`src/rtl/fetch_ctrl.sv`:
```
// fetch_ctrl: three-cycle fetch/decode/execute sequencer with a return-address stack.
module fetch_ctrl #(
  parameter int ADDR_W = 8,
  parameter int STACK_DEPTH = 4,
  localparam int DW = $clog2(STACK_DEPTH) + 1
) (
  input  logic              clk,
  input  logic              reset,
  input  logic              start,
  input  logic [ADDR_W-1:0] pc_in,
  input  logic              is_halt,
  input  logic              is_ret,
  input  logic              is_call,
  input  logic              is_jmp,
  input  logic              is_jz,
  input  logic              zero_flag,
  input  logic [ADDR_W-1:0] target,
  output logic              ir_load,
  output logic              exec_en,
  output logic              pc_en,
  output logic              jump_en,
  output logic [ADDR_W-1:0] jump_addr,
  output logic              halted,
  output logic              stack_err,
  output logic [DW-1:0]     depth
);
  typedef enum logic [2:0] {IDLE, FETCH, DECODE, EXECUTE, HALT} state_t;
  state_t state, next;
  logic [ADDR_W-1:0] stack [STACK_DEPTH];
  logic [DW-2:0] idx;
  logic exec, full, empty, do_ret, do_call, do_jmp, do_jz, push, pop, err;
  assign idx = depth[DW-2:0];
  // Priority chain: halt > ret > call > jmp > jz.
  always_comb begin
    exec = state == EXECUTE;
    full = depth == DW'(STACK_DEPTH);
    empty = depth == '0;
    do_ret = !is_halt && is_ret;
    do_call = !is_halt && !is_ret && is_call;
    do_jmp = !is_halt && !is_ret && !is_call && is_jmp;
    do_jz = !is_halt && !is_ret && !is_call && !is_jmp && is_jz;
    push = exec && do_call && !full;
    pop = exec && do_ret && !empty;
    err = exec && ((do_call && full) || (do_ret && empty));
    ir_load = state == FETCH;
    exec_en = exec;
    halted = state == HALT;
    jump_en = push || pop || (exec && (do_jmp || (do_jz && zero_flag)));
    pc_en = exec && !is_halt && !is_ret && !is_call && !is_jmp && !(is_jz && zero_flag);
    jump_addr = !jump_en ? '0 : pop ? stack[idx - 1'b1] : target;
    next = state;
    case (state)
      IDLE:    next = start ? FETCH : IDLE;
      FETCH:   next = DECODE;
      DECODE:  next = EXECUTE;
      EXECUTE: next = (is_halt || err) ? HALT : FETCH;
      default: next = HALT;
    endcase
  end
  always_ff @(posedge clk) begin
    if (reset) begin
      state <= IDLE;
      depth <= '0;
      stack_err <= 1'b0;
    end else begin
      state <= next;
      if (push) depth <= depth + 1'b1;
      if (pop) depth <= depth - 1'b1;
      if (err) stack_err <= 1'b1;
    end
  end
  always_ff @(posedge clk)
    if (!reset && push) stack[idx] <= pc_in + 1'b1;
endmodule

```
`config.mk`:
```
export PLATFORM = ihp-sg13g2
export DESIGN_NAME = fetch_ctrl
export DESIGN_NICKNAME = d
export VERILOG_FILES = /design/src/rtl/fetch_ctrl.sv
export SDC_FILE = /design/constraint.sdc
export NUM_CORES = 1
export LEC_CHECK = 0
export ABC_AREA = 1
export BUFFER_PORTS_ARGS = -buffer_cell sg13g2_buf_2
export CORE_MARGIN = 22
export CORE_UTILIZATION = 50
export DETAILED_ROUTE_END_ITERATION = 12
export PLACE_DENSITY = 0.85
export SYNTH_ARGS = -nofsm -noshare
export SYNTH_HDL_FRONTEND = slang
export SYNTH_SLANG_ARGS = --single-unit
```
`constraint.sdc`:
```
create_clock -name clk -period 1 [get_ports clk]
set_input_delay 0.05 -clock clk [delete_from_list [all_inputs] [get_ports clk]]
set_output_delay 0.05 -clock clk [all_outputs]
set_load 0.05 [all_outputs]
```
======== Yosys cells after proc, flatten, opt, wreduce, memory -nomap -nowiden ========
Memory sizes are Yosys's and may differ from the RTL's.
Index checks and enable logic that the tools add are counted.
Widths: inputs -> output; s select.
cells by class
  add/subtract/negate cells ............... 4
  equal/unequal tests ..................... 5
  mux-type cells .......................... 9
  reduce and logical (&&, ||, !) cells .... 39
operators with widths
  kind                 count
  $logic_and 1x1->1    23
  $mux 8               2
  $pmux 3 s4           1
  $mux 3               3
  $add 8x1->8 const B  1
  $logic_not 1->1      8
  $eq 3x2->1 const B   2
  $eq 3x3->1 const B   2
  $logic_not 3->1      2
  $logic_or 1x1->1     5
  $add 3x1->3 const B  1
  $eq 3x1->1 const B   1
  $mux 1               3
  $sub 3x1->3 const B  1
  $reduce_bool 2->1    1
  $sub 2x1->2 const B  1
word-level totals
  register bits ........................... 7
  RAM bits ................................ 32
  input port bits ......................... 25
  output and inout bits ................... 17
  logic and storage cells ................. 61
  memories kept ........................... 1
memories
  name   depth  width  read ports  clocked after Yosys merged registers in  wr ports  RTL line  source
  stack  4      8      1           0                                        1         29        logic [ADDR_W-1:0] stack [STACK_DEPTH];

======== Logic depth before layout (Yosys ltp) ========
Gate-level depths: netlist of the first run.
  word-level depth ........................ 10
  mapped depth ............................ 10
  gate-level depth less buffers ........... 10

======== Worst setup path before layout of the first run ========
OpenSTA, ideal clock, no wires.
  path type ............................... reg2out
  start point ............................. reg depth[0]
  end point ............................... out jump_addr[6]
  arrival time ............................ 1.337 ns
  data required time ...................... 0.950 ns
  path slack .............................. -0.387 ns
  cell stages (with the launch flop) ...... 9
  path buffers ............................ 2
  cells stage by stage .................... dfrbpq_1 nor2_2 nand2_1 nand3_1 buf_4 buf_8 a21oi_1 a21oi_1 nor2_1
on the way
  word-level cells in the longest chain between the ends .. 6
  elaborated cells between the ends (all ways) .. 12
  classes of those cells .................. add/sub (1); eq/ne (1); mux (2); reduce/logical (7); memory (1)
RTL lines
  element                                                              RTL line  source
  from (decl)                                                          25        output logic [DW-1:0] depth
  from (signal assigned)                                               67        if (push) depth <= depth + 1'b1;
  from (signal assigned)                                               68        if (pop) depth <= depth - 1'b1;
  parallel branches: the longest is 5 deep, another holds $mem_v2 4x8  -
  $mux 8 (*)                                                           50        jump_addr = !jump_en ? '0 : pop ? stack[idx - 1'b1] : target;
  to (decl)                                                            22        output logic [ADDR_W-1:0] jump_addr,
Mark *: on every way between the ends.

======== Final worst setup path of the first run ========
  start point ............................. reg state[1]
  end point ............................... out jump_addr[7]
on the way
  word-level cells in the longest chain between the ends .. 6
  elaborated cells between the ends (all ways) .. 10
  classes of those cells .................. eq/ne (1); mux (2); reduce/logical (7)
RTL lines
  element                                                    RTL line  source
  from (decl)                                                28        state_t state, next;
  from (signal assigned)                                     66        state <= next;
  $eq 3x2->1 (*)                                             35        exec = state == EXECUTE;
  $logic_and 1x1->1, on equally long branches (2 in series)  42, 43
  $logic_or 1x1->1 (2 in series)                             48        jump_en = push || pop || (exec && (do_jmp || (do_jz && zero_flag)));
  $mux 8 (*)                                                 50
Every way passes the cells marked *; elsewhere a longest branch is shown, timed or not.

==> results of run 1 <==
flip-flops by register name, indices dropped and copies added (netlist names):
register   cells
stack         32
stack_err      1
depth          3
state          3
area by class of cell:
| type | instances | area, µm² | area share, % |
|---|---|---|---|
| clock buffer | 15 | 174 | 2.99 |
| clock inverter | 1 | 5.44 | 0.0934 |
| inverter | 32 | 209 | 3.58 |
| multi-input combinational | 172 | 1880 | 32.3 |
| sequential | 39 | 1920 | 32.9 |
| tie | 39 | 283 | 4.86 |
| timing repair buffer | 101 | 1360 | 23.3 |
kinds of logic after synthesis:
family / synth area share, %
other: 0.188
and+or+nand+nor: 20.5
xor gates and xnor gates: 1.88
muxes: 2.36
DFF: 49.6
AOI/OAI and AO/OA: 17.1
buffers and inverters: 8.34
layer usage:
metal   share of wire, %  up-vias  track usage, %
Metal5              0.38        -               0
Metal4               3.0        2           0.135
Metal3                43       52            11.3
Metal2                54      993            19.5
Metal1                 -     1121               -
stage by stage:
step | hold slack, ns | instances | worst slack [ns] | total power [W] | utilization, %
CTS | 0.0275 | 396 | -0.239 | 0.00312 | 74.7
global route | 0.0126 | 399 | -0.375 | 0.00321 | 76.8
finish | 0.0315 | 399 | -0.313 | 0.00313 | 76.8
global placement | 0.255 | 373 | -0.109 | 0.00234 | 66.0
floorplan | 0.122 | 290 | -0.214 | 0.00226 | -
detailed placement | 0.253 | 373 | -0.135 | 0.00235 | 66.0
timing repair:
action | CTS | global route
cloned | 0 | 0
resized for setup | 63 | 23
setup buffers | 12 | 9
pin swaps | 8 | 14
setup endpoints to repair | 42 | 47
hold buffers | 0 | 0
power by group:
part	switching (W)	internal, W
Clock	0.000374	0.000400
Combinational	0.000141	0.0000901
Sequential	0.0000204	0.00210
Total	0.000535	0.00259
path summary, 6_finish.rpt:
path                                   from      endpoint  depth (start not counted)
worst max register to register     state[1]   stack[2][7]                         13
worst min-delay path                  reset     stack_err                          2
worst min register to register  stack[2][0]   stack[2][0]                          2
worst max-delay path               state[1]  jump_addr[7]                          8
Yosys cell counts (all sizes together):
| cell | n | area (µm²) |
|---|---|---|
| nand2b | 2 | 23.6 |
| nor3 | 6 | 68.9 |
| tiehi | 1 | 7.26 |
| nor4 | 1 | 10.9 |
| nor2b | 5 | 45.4 |
| xor2 | 4 | 58.1 |
| mux2 | 5 | 90.7 |
| a21oi | 39 | 359 |
| nor2 | 35 | 272 |
| nand3 | 8 | 72.6 |
| xnor2 | 1 | 14.5 |
| buf | 8 | 138 |
| inv | 32 | 183 |
| dfrbpq | 39 | 1910 |
| and2 | 1 | 9.07 |
| nand4 | 1 | 10.9 |
| o21ai | 14 | 127 |
| nand2 | 34 | 276 |
| a22oi | 16 | 174 |
==> results.md, run 1 <==
- Initial Util: 50.7%
- Post-DRT Antenna Nets: 0
- Avg WL per Cell: between 20 and 25 µm
- Status: finished with violations
- Setup ws final: -0.313 ns
- Fin crit share: 131%
- Number of synthesized register bits: 39
- GRT Overall Usage: 7.48%
- Post-Syn Area per Cell: 15.3 µm²
- First-pass GRT wire length: roughly 14 mm
- N_diodes: 0
- Clock buffer count from CTS: 9
- Wl on Metal2: 4.96 mm
- Crit path max fanout: 4
- Critical Path AT: 1.26 ns
- Crit Path Class: flop to output port
- Pin count of the biggest net entering global routing: 9
- Nets: 419
- Highest Clock Rate: 761 MHz
- Max-Cap Viols: 0
- Clk buf depth: 2
- Max-fanout violation count: 0
- Residual DRC count: 0
- Filler instances: 313
- Internal reg-to-reg setup slack: -0.26 ns
- Slowest-stage cell, CP: nor4_2
- Clock Skews: about 0.0088 ns
- Initial DRC Count: 105
- Final hold violation count: 0
- Rows: 23
- Ys Warns: 1
- Via Count: 2168
- RSZ-0062 raised after global routing: true
- P_leak: 163 nW
- Vias in the first global route: around 2200
- Clock Root Buffer: buf_4
- DR WL Metal4: 280 µm
- Failing checks: setup timing
- Top cell family by delay on the critical path: simple AND/OR/NAND/NOR gates
- Fraction of layout cells with a size suffix above 1: 41.6%
- CTS tree: built
- DP Area: 5010 µm²
- Final setup violation count: 45
- Layout overhead on the synthesized area: 51.3%
- Post-Syn Area: 3850 µm²
- Metal3 wire length: 3.99 mm
- Critical Path RT: 0.95 ns
- Worst-skew pair later-pin latency: roughly 0.23 ns
- Antenna violations before repair: 0
- Final instance area: 5830 µm²
- Rel. slew slack: 89.3%
- Port bufs: 41
- Overflow after GRT: 0
- Final wirelength: 9.27 mm
- Minimum clock period: 1.31 ns
- DRT Pass-1 Iters: 4
- CP peak stage delay: ~0.22 ns
- Slew Viols, Final: 0
- Startpoint types: flop
- TNS Setup: -10.20 ns
- Post-DP HPWL: between 6 and 7 mm
- Hold Crit Class: input port to flop
- Area of the core: 7600 µm²
- Top Ports: 42
- Height of the chip: 132 µm
- Synth cell types: 28
- Nature of the critical path endpoint: output port
- Tap Count: 0
- Full die area: 17400 µm²
- Power density over the cells: ~540 nW/µm²
- CTS sink cnt: 39
- Worst vdd ir: 10.9 mV
- H-tree depth: 3
- Die W: ~130 µm
- Post-synthesis sequential area ratio: 49.6%
- Worst Tran Pin Value: 0.270 ns
- Most frequent cells in the layout: buf_1, tiehi, dfrbpq_1
- CTS clk-pin slew, worst paths: 0.04 ns
- RD Place Congestion: 0.572
- Post-Syn Instances: about 250
- Mean number of vias per cell: about 5.4
- Cell chain of the critical path: nand2_2, inv_2, nand2_2, nor4_2, a21oi_2, buf_8, nor2_2, buf_8
- Critical path buffers and inverters: 3
No activity file was read; power rests on OpenSTA's default activity.
==> run 2, diff against run 1 <==
CORE_UTILIZATION = 45   (was 50)
PLACE_DENSITY = 0.78   (was 0.85)
==> run 2 against run 1 <==
Compared with the run above:
- the run still ends with setup timing unresolved
- wire length decreased by 0.12%
- largest cell class unchanged
- hold slack improved by 0.014 ns
- clock skew grew 0.00093 ns
- sequential power about the same
- critical path depth up 1
- sequential share of layout area is 0.23 points higher
- flip-flop and latch count stayed put
==> results.md, run 2 (same netlist as run 1, synthesis figures left out) <==
- Status: finished with violations
- Failing checks: setup timing
- CTS sink cnt: 39
- CTS tree: built
- Commonest non-fill, non-tap cell in the layout: buf_2
- Flop pwr share: between 60% and 70%
- Port bufs: 41
- Tap Count: 0
- DRT Pass-1 Iters: 4
- Worst reg2reg path depth: 12
- Hold-fix buffers at CTS: 0
- Setup ws final: -0.288 ns
- H-tree depth: 3
- Register area: around 1900 µm²
- Final Hold Slack: 0.0454 ns
- Clock buffer count from CTS: 9
- Worst Tran Pin Value: 0.252 ns
- Power density over the cells: 540 nW/µm²
- Internal Power: 0.00259 W
- Initial Util: ~46%
- Max-fanout violation count: 0
- Worst vdd ir: 5.35 mV
- Slowest-stage cell, CP: dfrbpq_1
- GRT Overall Usage: 7.24%
- Largest register by flop count: stack
- Pre-CTS setup slack: -0.0827 ns
- Highest Clock Rate: 776 MHz
- Nature of the critical path endpoint: output port
- Switching power: 0.000536 W
- Overflow after GRT: 0
- Fraction of layout cells with a size suffix above 1: a little over two fifths
- Part of the power in combinational logic: under 10%
- Initial DRC Count: 121
- Max reg flops: 32
- Largest regs: stack (32), depth (3), state (3)
- RD Place Congestion: 0.573
- Worst flop-to-flop path endpoint: stack[1][7]
- Max-Cap Viols: 0
- N_diodes: 0
- Via Count: 2149
- Total Power: 0.00313 W
- First-pass GRT wire length: 14.4 mm
- Rows: 24
- Slew Viols, Final: 0
- CTS clk-pin slew, worst paths: 0.05 ns
- Clk buf depth: 2
- CP peak stage delay: approximately 0.18 ns
- WHS Path Cells: 2
- Height of the chip: 137 µm
- Clock power share: 25.0%
- Fin crit share: 129%
- Internal reg-to-reg setup slack: -0.18 ns
- Nets: 425
- Critical Path RT: 0.95 ns
- Minimum clock period: between 1 and 1.5 ns
- Final core utilization: 69.2%
- Critical Path End: jump_addr[5]
- Clock Root Buffer: buf_4
- Most frequent cells in the layout: buf_2, tiehi, buf_1
- Critical Path AT: ~1.2 ns
- Post-DRT Antenna Nets: 0
- Worst setup startpoint: state[2]
- Final wirelength: 9.25 mm
- Worst r2r src: state[0]
- Top Ports: 42
- Worst-skew pair later-pin latency: 0.23 ns
- Post-DP HPWL: 6.42 mm
- RSZ-0062 raised after global routing: true
- Startpoint types: flop
- P_leak: about 200 nW
- Clock Skews: 0.00978 ns
- Filler instances: ~420
- Final setup violation count: 45
- Avg WL per Cell: 22.8 µm
- Residual DRC count: 0
- Sw Ratio: 17.1%
- Final hold violation count: 0
- Hold Crit Class: input port to flop
- Vias in the first global route: 2258
- Crit Path Class: flop to output port
- Mean number of vias per cell: 5.31
- Cell chain of the critical path: buf_2, nor2_2, nand3_1, buf_8, buf_1, a21oi_1, a21oi_1, nor2_2, buf_8
- Crit path max fanout: 5
- Layout overhead on the synthesized area: 50.3%
- Full die area: 18600 µm²
- Die W: 137 µm
- Multi-input gate area: 1870 µm²
- Antenna violations before repair: 0
- Area of the core: 8360 µm²
- Pin count of the biggest net entering global routing: 9
- Rel. slew slack: 89.9%
run 2: cell types whose count changed in the layout (fill, tap and decap cells not counted), sizes merged:
| cell | before | now |
|---|---|---|
| buf | 116 | 122 |
run 2: worst min-delay path by stage:
stage	slack [ns]	end	startpoint
after floorplan	0.12	stack[3][0]	pc_in[0]
after global placement	0.26	stack_err	reset
after detailed placement	0.27	stack_err	reset
after CTS	0.02	stack_err	reset
after global routing	0.03	stack_err	reset
final	0.05	stack_err	reset
run 2: per-layer routing:
metal	up-vias	GRT usage (%)	part of all wire (%)	routed length (µm)
Metal5	-	0	0	0
Metal4	0	0	3.4	316
Metal3	41	11.8	47	4340
Metal2	975	18.0	50	4590
Metal1	1133	-	-	-
run 2: layout make-up:
type / count / share of cell area [%]
multi-input combinational: 172 / 32.4
clock buffer: 15 / 3.01
clock inverter: 1 / 0.0940
tie: 39 / 4.89
timing repair buffer: 107 / 22.9
inverter: 32 / 3.57
sequential: 39 / 33.1
run 2: critical path: cells and delay by family, from the launching register on:
family	cells	cell delay, ns
AO/OA/AOI/OAI	2	0.15
flip-flops	1	0.18
buffers and inverters	4	0.40
AND/OR/NAND/NOR	3	0.28
run 2: what timing repair did:
item                                    in CTS  in global routing
gates resized for setup                     70                 20
endpoints found under the setup margin      38                 48
setup buffers                               19                  7
cloned                                       0                  0
pin swaps                                   10                 15
run 2: power groups by stage:
stage	registers, W	logic, W	clock network (W)
after floorplan	0.00215	0.000114	0
after detailed placement	0.00215	0.000199	0
final	0.00212	0.000222	0.000783
after global placement	0.00215	0.000196	0
after global routing	0.00212	0.000244	0.000875
after CTS	0.00212	0.000214	0.000801
run 2: through the flow:
step	cells	TNS (ns)	instance area [µm²]
2_1_floorplan	290	-4.13	4260
3_3_place_gp	376	-0.618	5020
3_5_place_dp	376	-1.21	5020
4_1_cts	405	-7.02	5700
5_1_grt	405	-9.34	5790
6_report	405	-6.23	5790
==> run 3, diff against run 2 <==
CORE_MARGIN = 20   (was 22)
RECOVER_POWER = 25   (was not set)
==> run 3 against run 2 <==
Compared with the run above:
- the run still ends with setup timing unresolved
- register-to-register slack about the same
- first-iteration DRC count decreased by 4.1%
- clock power decreased by 2%
- critical path type unchanged
- critical endpoint is now jump_addr[6]
==> results.md, run 3 (same netlist as run 1, synthesis figures left out) <==
- Crit path max fanout: 5
- Hold Crit Class: input port to flop
- Max-Cap Viols: 0
- WHS Path Cells: 2
- Top cell family by delay on the critical path: simple AND/OR/NAND/NOR gates
- Rel. slew slack: 87.8%
- CTS tree: built
- Worst r2r src: state[1]
- Fraction of layout cells with a size suffix above 1: 43.0%
- Overflow after GRT: 0
- P_leak: 182 nW
- Crit Path Class: flop to output port
- Vias in the first global route: 2259
- CTS clk-pin slew, worst paths: ~0.04 ns
- Worst-skew pair later-pin latency: 0.22 ns
- First-pass GRT wire length: 14.1 mm
- Largest regs: stack (32), depth (3), state (3)
- Via Count: 2170
- Wl on Metal2: 5.09 mm
- Power density over the cells: 531 nW/µm²
- Fin crit share: 128%
- Setup ws final: -0.282 ns
- Nets: 430
- RSZ-0062 raised after global routing: true
- Hold Crit Start: reset
- Post-DP HPWL: 6.09 mm
- CTS sink cnt: 39
- Minimum clock period: around 1.3 ns
- Critical Path AT: 1.23 ns
- Nature of the critical path endpoint: output port
- Highest Clock Rate: 780 MHz
- Worst flop-to-flop path endpoint: stack[0][5]
- Mean number of vias per cell: between 5 and 6
- Worst Tran Pin Value: 0.305 ns
- Max reg flops: 32
- Clk buf depth: 2
- Largest register by flop count: stack
- Most frequent cells in the layout: buf_1, buf_2, tiehi
- Pre-CTS setup slack: -0.0822 ns
- Area of the core: 8010 µm²
- Cell chain of the critical path: nor2_2, nand2_2, nand3_1, buf_2, nand2_2, a21oi_2, buf_8, nor2_2, buf_8
- Port bufs: 41
- RD Place Congestion: between 0.5 and 0.6
- GRT Overall Usage: 7.12%
- Clock buffer count from CTS: 9
- Crit. path cell count: 9
- Commonest non-fill, non-tap cell in the layout: buf_1
- Final Hold Slack: 0.0288 ns
- Initial DRC Count: 116
- Critical Path End: jump_addr[6]
- Worst vdd ir: 8.69 mV
- Worst reg2reg path depth: 11
- Slew Viols, Final: 0
- Status: finished with violations
- Critical Path RT: about 0.95 ns
- Critical path buffers and inverters: 3
- Full die area: between 15000 and 20000 µm²
- Total Power: 0.00313 W
- Residual DRC count: 0
- Worst setup startpoint: depth[0]
- Final setup violation count: 44
- Initial Util: slightly below 50%
- Tap Count: 0
- Avg WL per Cell: 22.4 µm
- Startpoint types: flop
- H-tree depth: 3
- Slowest-stage cell, CP: dfrbpq_2
- Rows: 23
- DRT Pass-1 Iters: 4
- Top Ports: 42
- Clock Root Buffer: buf_4
- Pin count of the biggest net entering global routing: 9
- N_diodes: 0
- Height of the chip: 133 µm
- Internal reg-to-reg setup slack: -0.19 ns
- Post-DRT Antenna Nets: 0
- Final hold violation count: 0
- Metal3 wire length: 3.85 mm
- Layout overhead on the synthesized area: 53.1%
- Max-fanout violation count: 0
- CP peak stage delay: 0.21 ns
- DR WL Metal4: 230 µm
- Die W: 133 µm
- Failing checks: setup timing
- Antenna violations before repair: 0
- Clock Skews: ~0.0032 ns
- Final wirelength: 9.16 mm
==> run 3: per-layer routing <==
| layer | GRT usage (%) | up-vias | part of all wire (%) |
|---|---|---|---|
| Metal5 | 0 | - | 0.022 |
| Metal4 | 0 | 2 | 2.5 |
| Metal3 | 11.0 | 44 | 42 |
| Metal1 | - | 1145 | - |
| Metal2 | 18.4 | 979 | 55 |
==> run 3: area by class of cell <==
type | instances | area, µm²
clock buffers | 14 | 167
clock inverters | 1 | 5.44
fillers | 359 | 2120
multi-input cells | 172 | 1930
repair buffers | 112 | 1380
flip-flops and latches | 39 | 1920
inverters | 32 | 209
tie cells | 39 | 283
==> run 3: where the power goes <==
group	internal, W	switching, W
Sequential	0.00210	0.0000232
Clock	0.000389	0.000378
Combinational	0.0000943	0.000144
Total	0.00259	0.000545
==> run 3: worst min path at each step <==
stage,endpoint,slack (ns)
after floorplan,stack[3][0],0.12
after global placement,stack_err,0.26
after detailed placement,stack_err,0.25
after CTS,stack_err,0.02
after global routing,state[2],0.02
final,stack_err,0.03
==> run 3: repair_timing <==
action | in CTS | in global routing
resized for setup | 73 | 29
endpoints found under the setup margin | 37 | 49
gates cloned | 0 | 0
pin swaps | 19 | 10
hold buffers | 0 | 0
setup buffers | 22 | 9
==> run 3: metrics by stage <==
stage	area (µm²)	cells	TNS, ns	utilization (%)
2_1_floorplan	4260	290	-4.13	-
3_3_place_gp	4980	372	-0.664	62.1
3_5_place_dp	4980	372	-1.41	62.1
4_1_cts	5760	409	-5.00	71.9
5_1_grt	5900	409	-9.89	73.6
6_report	5900	409	-7.15	73.6
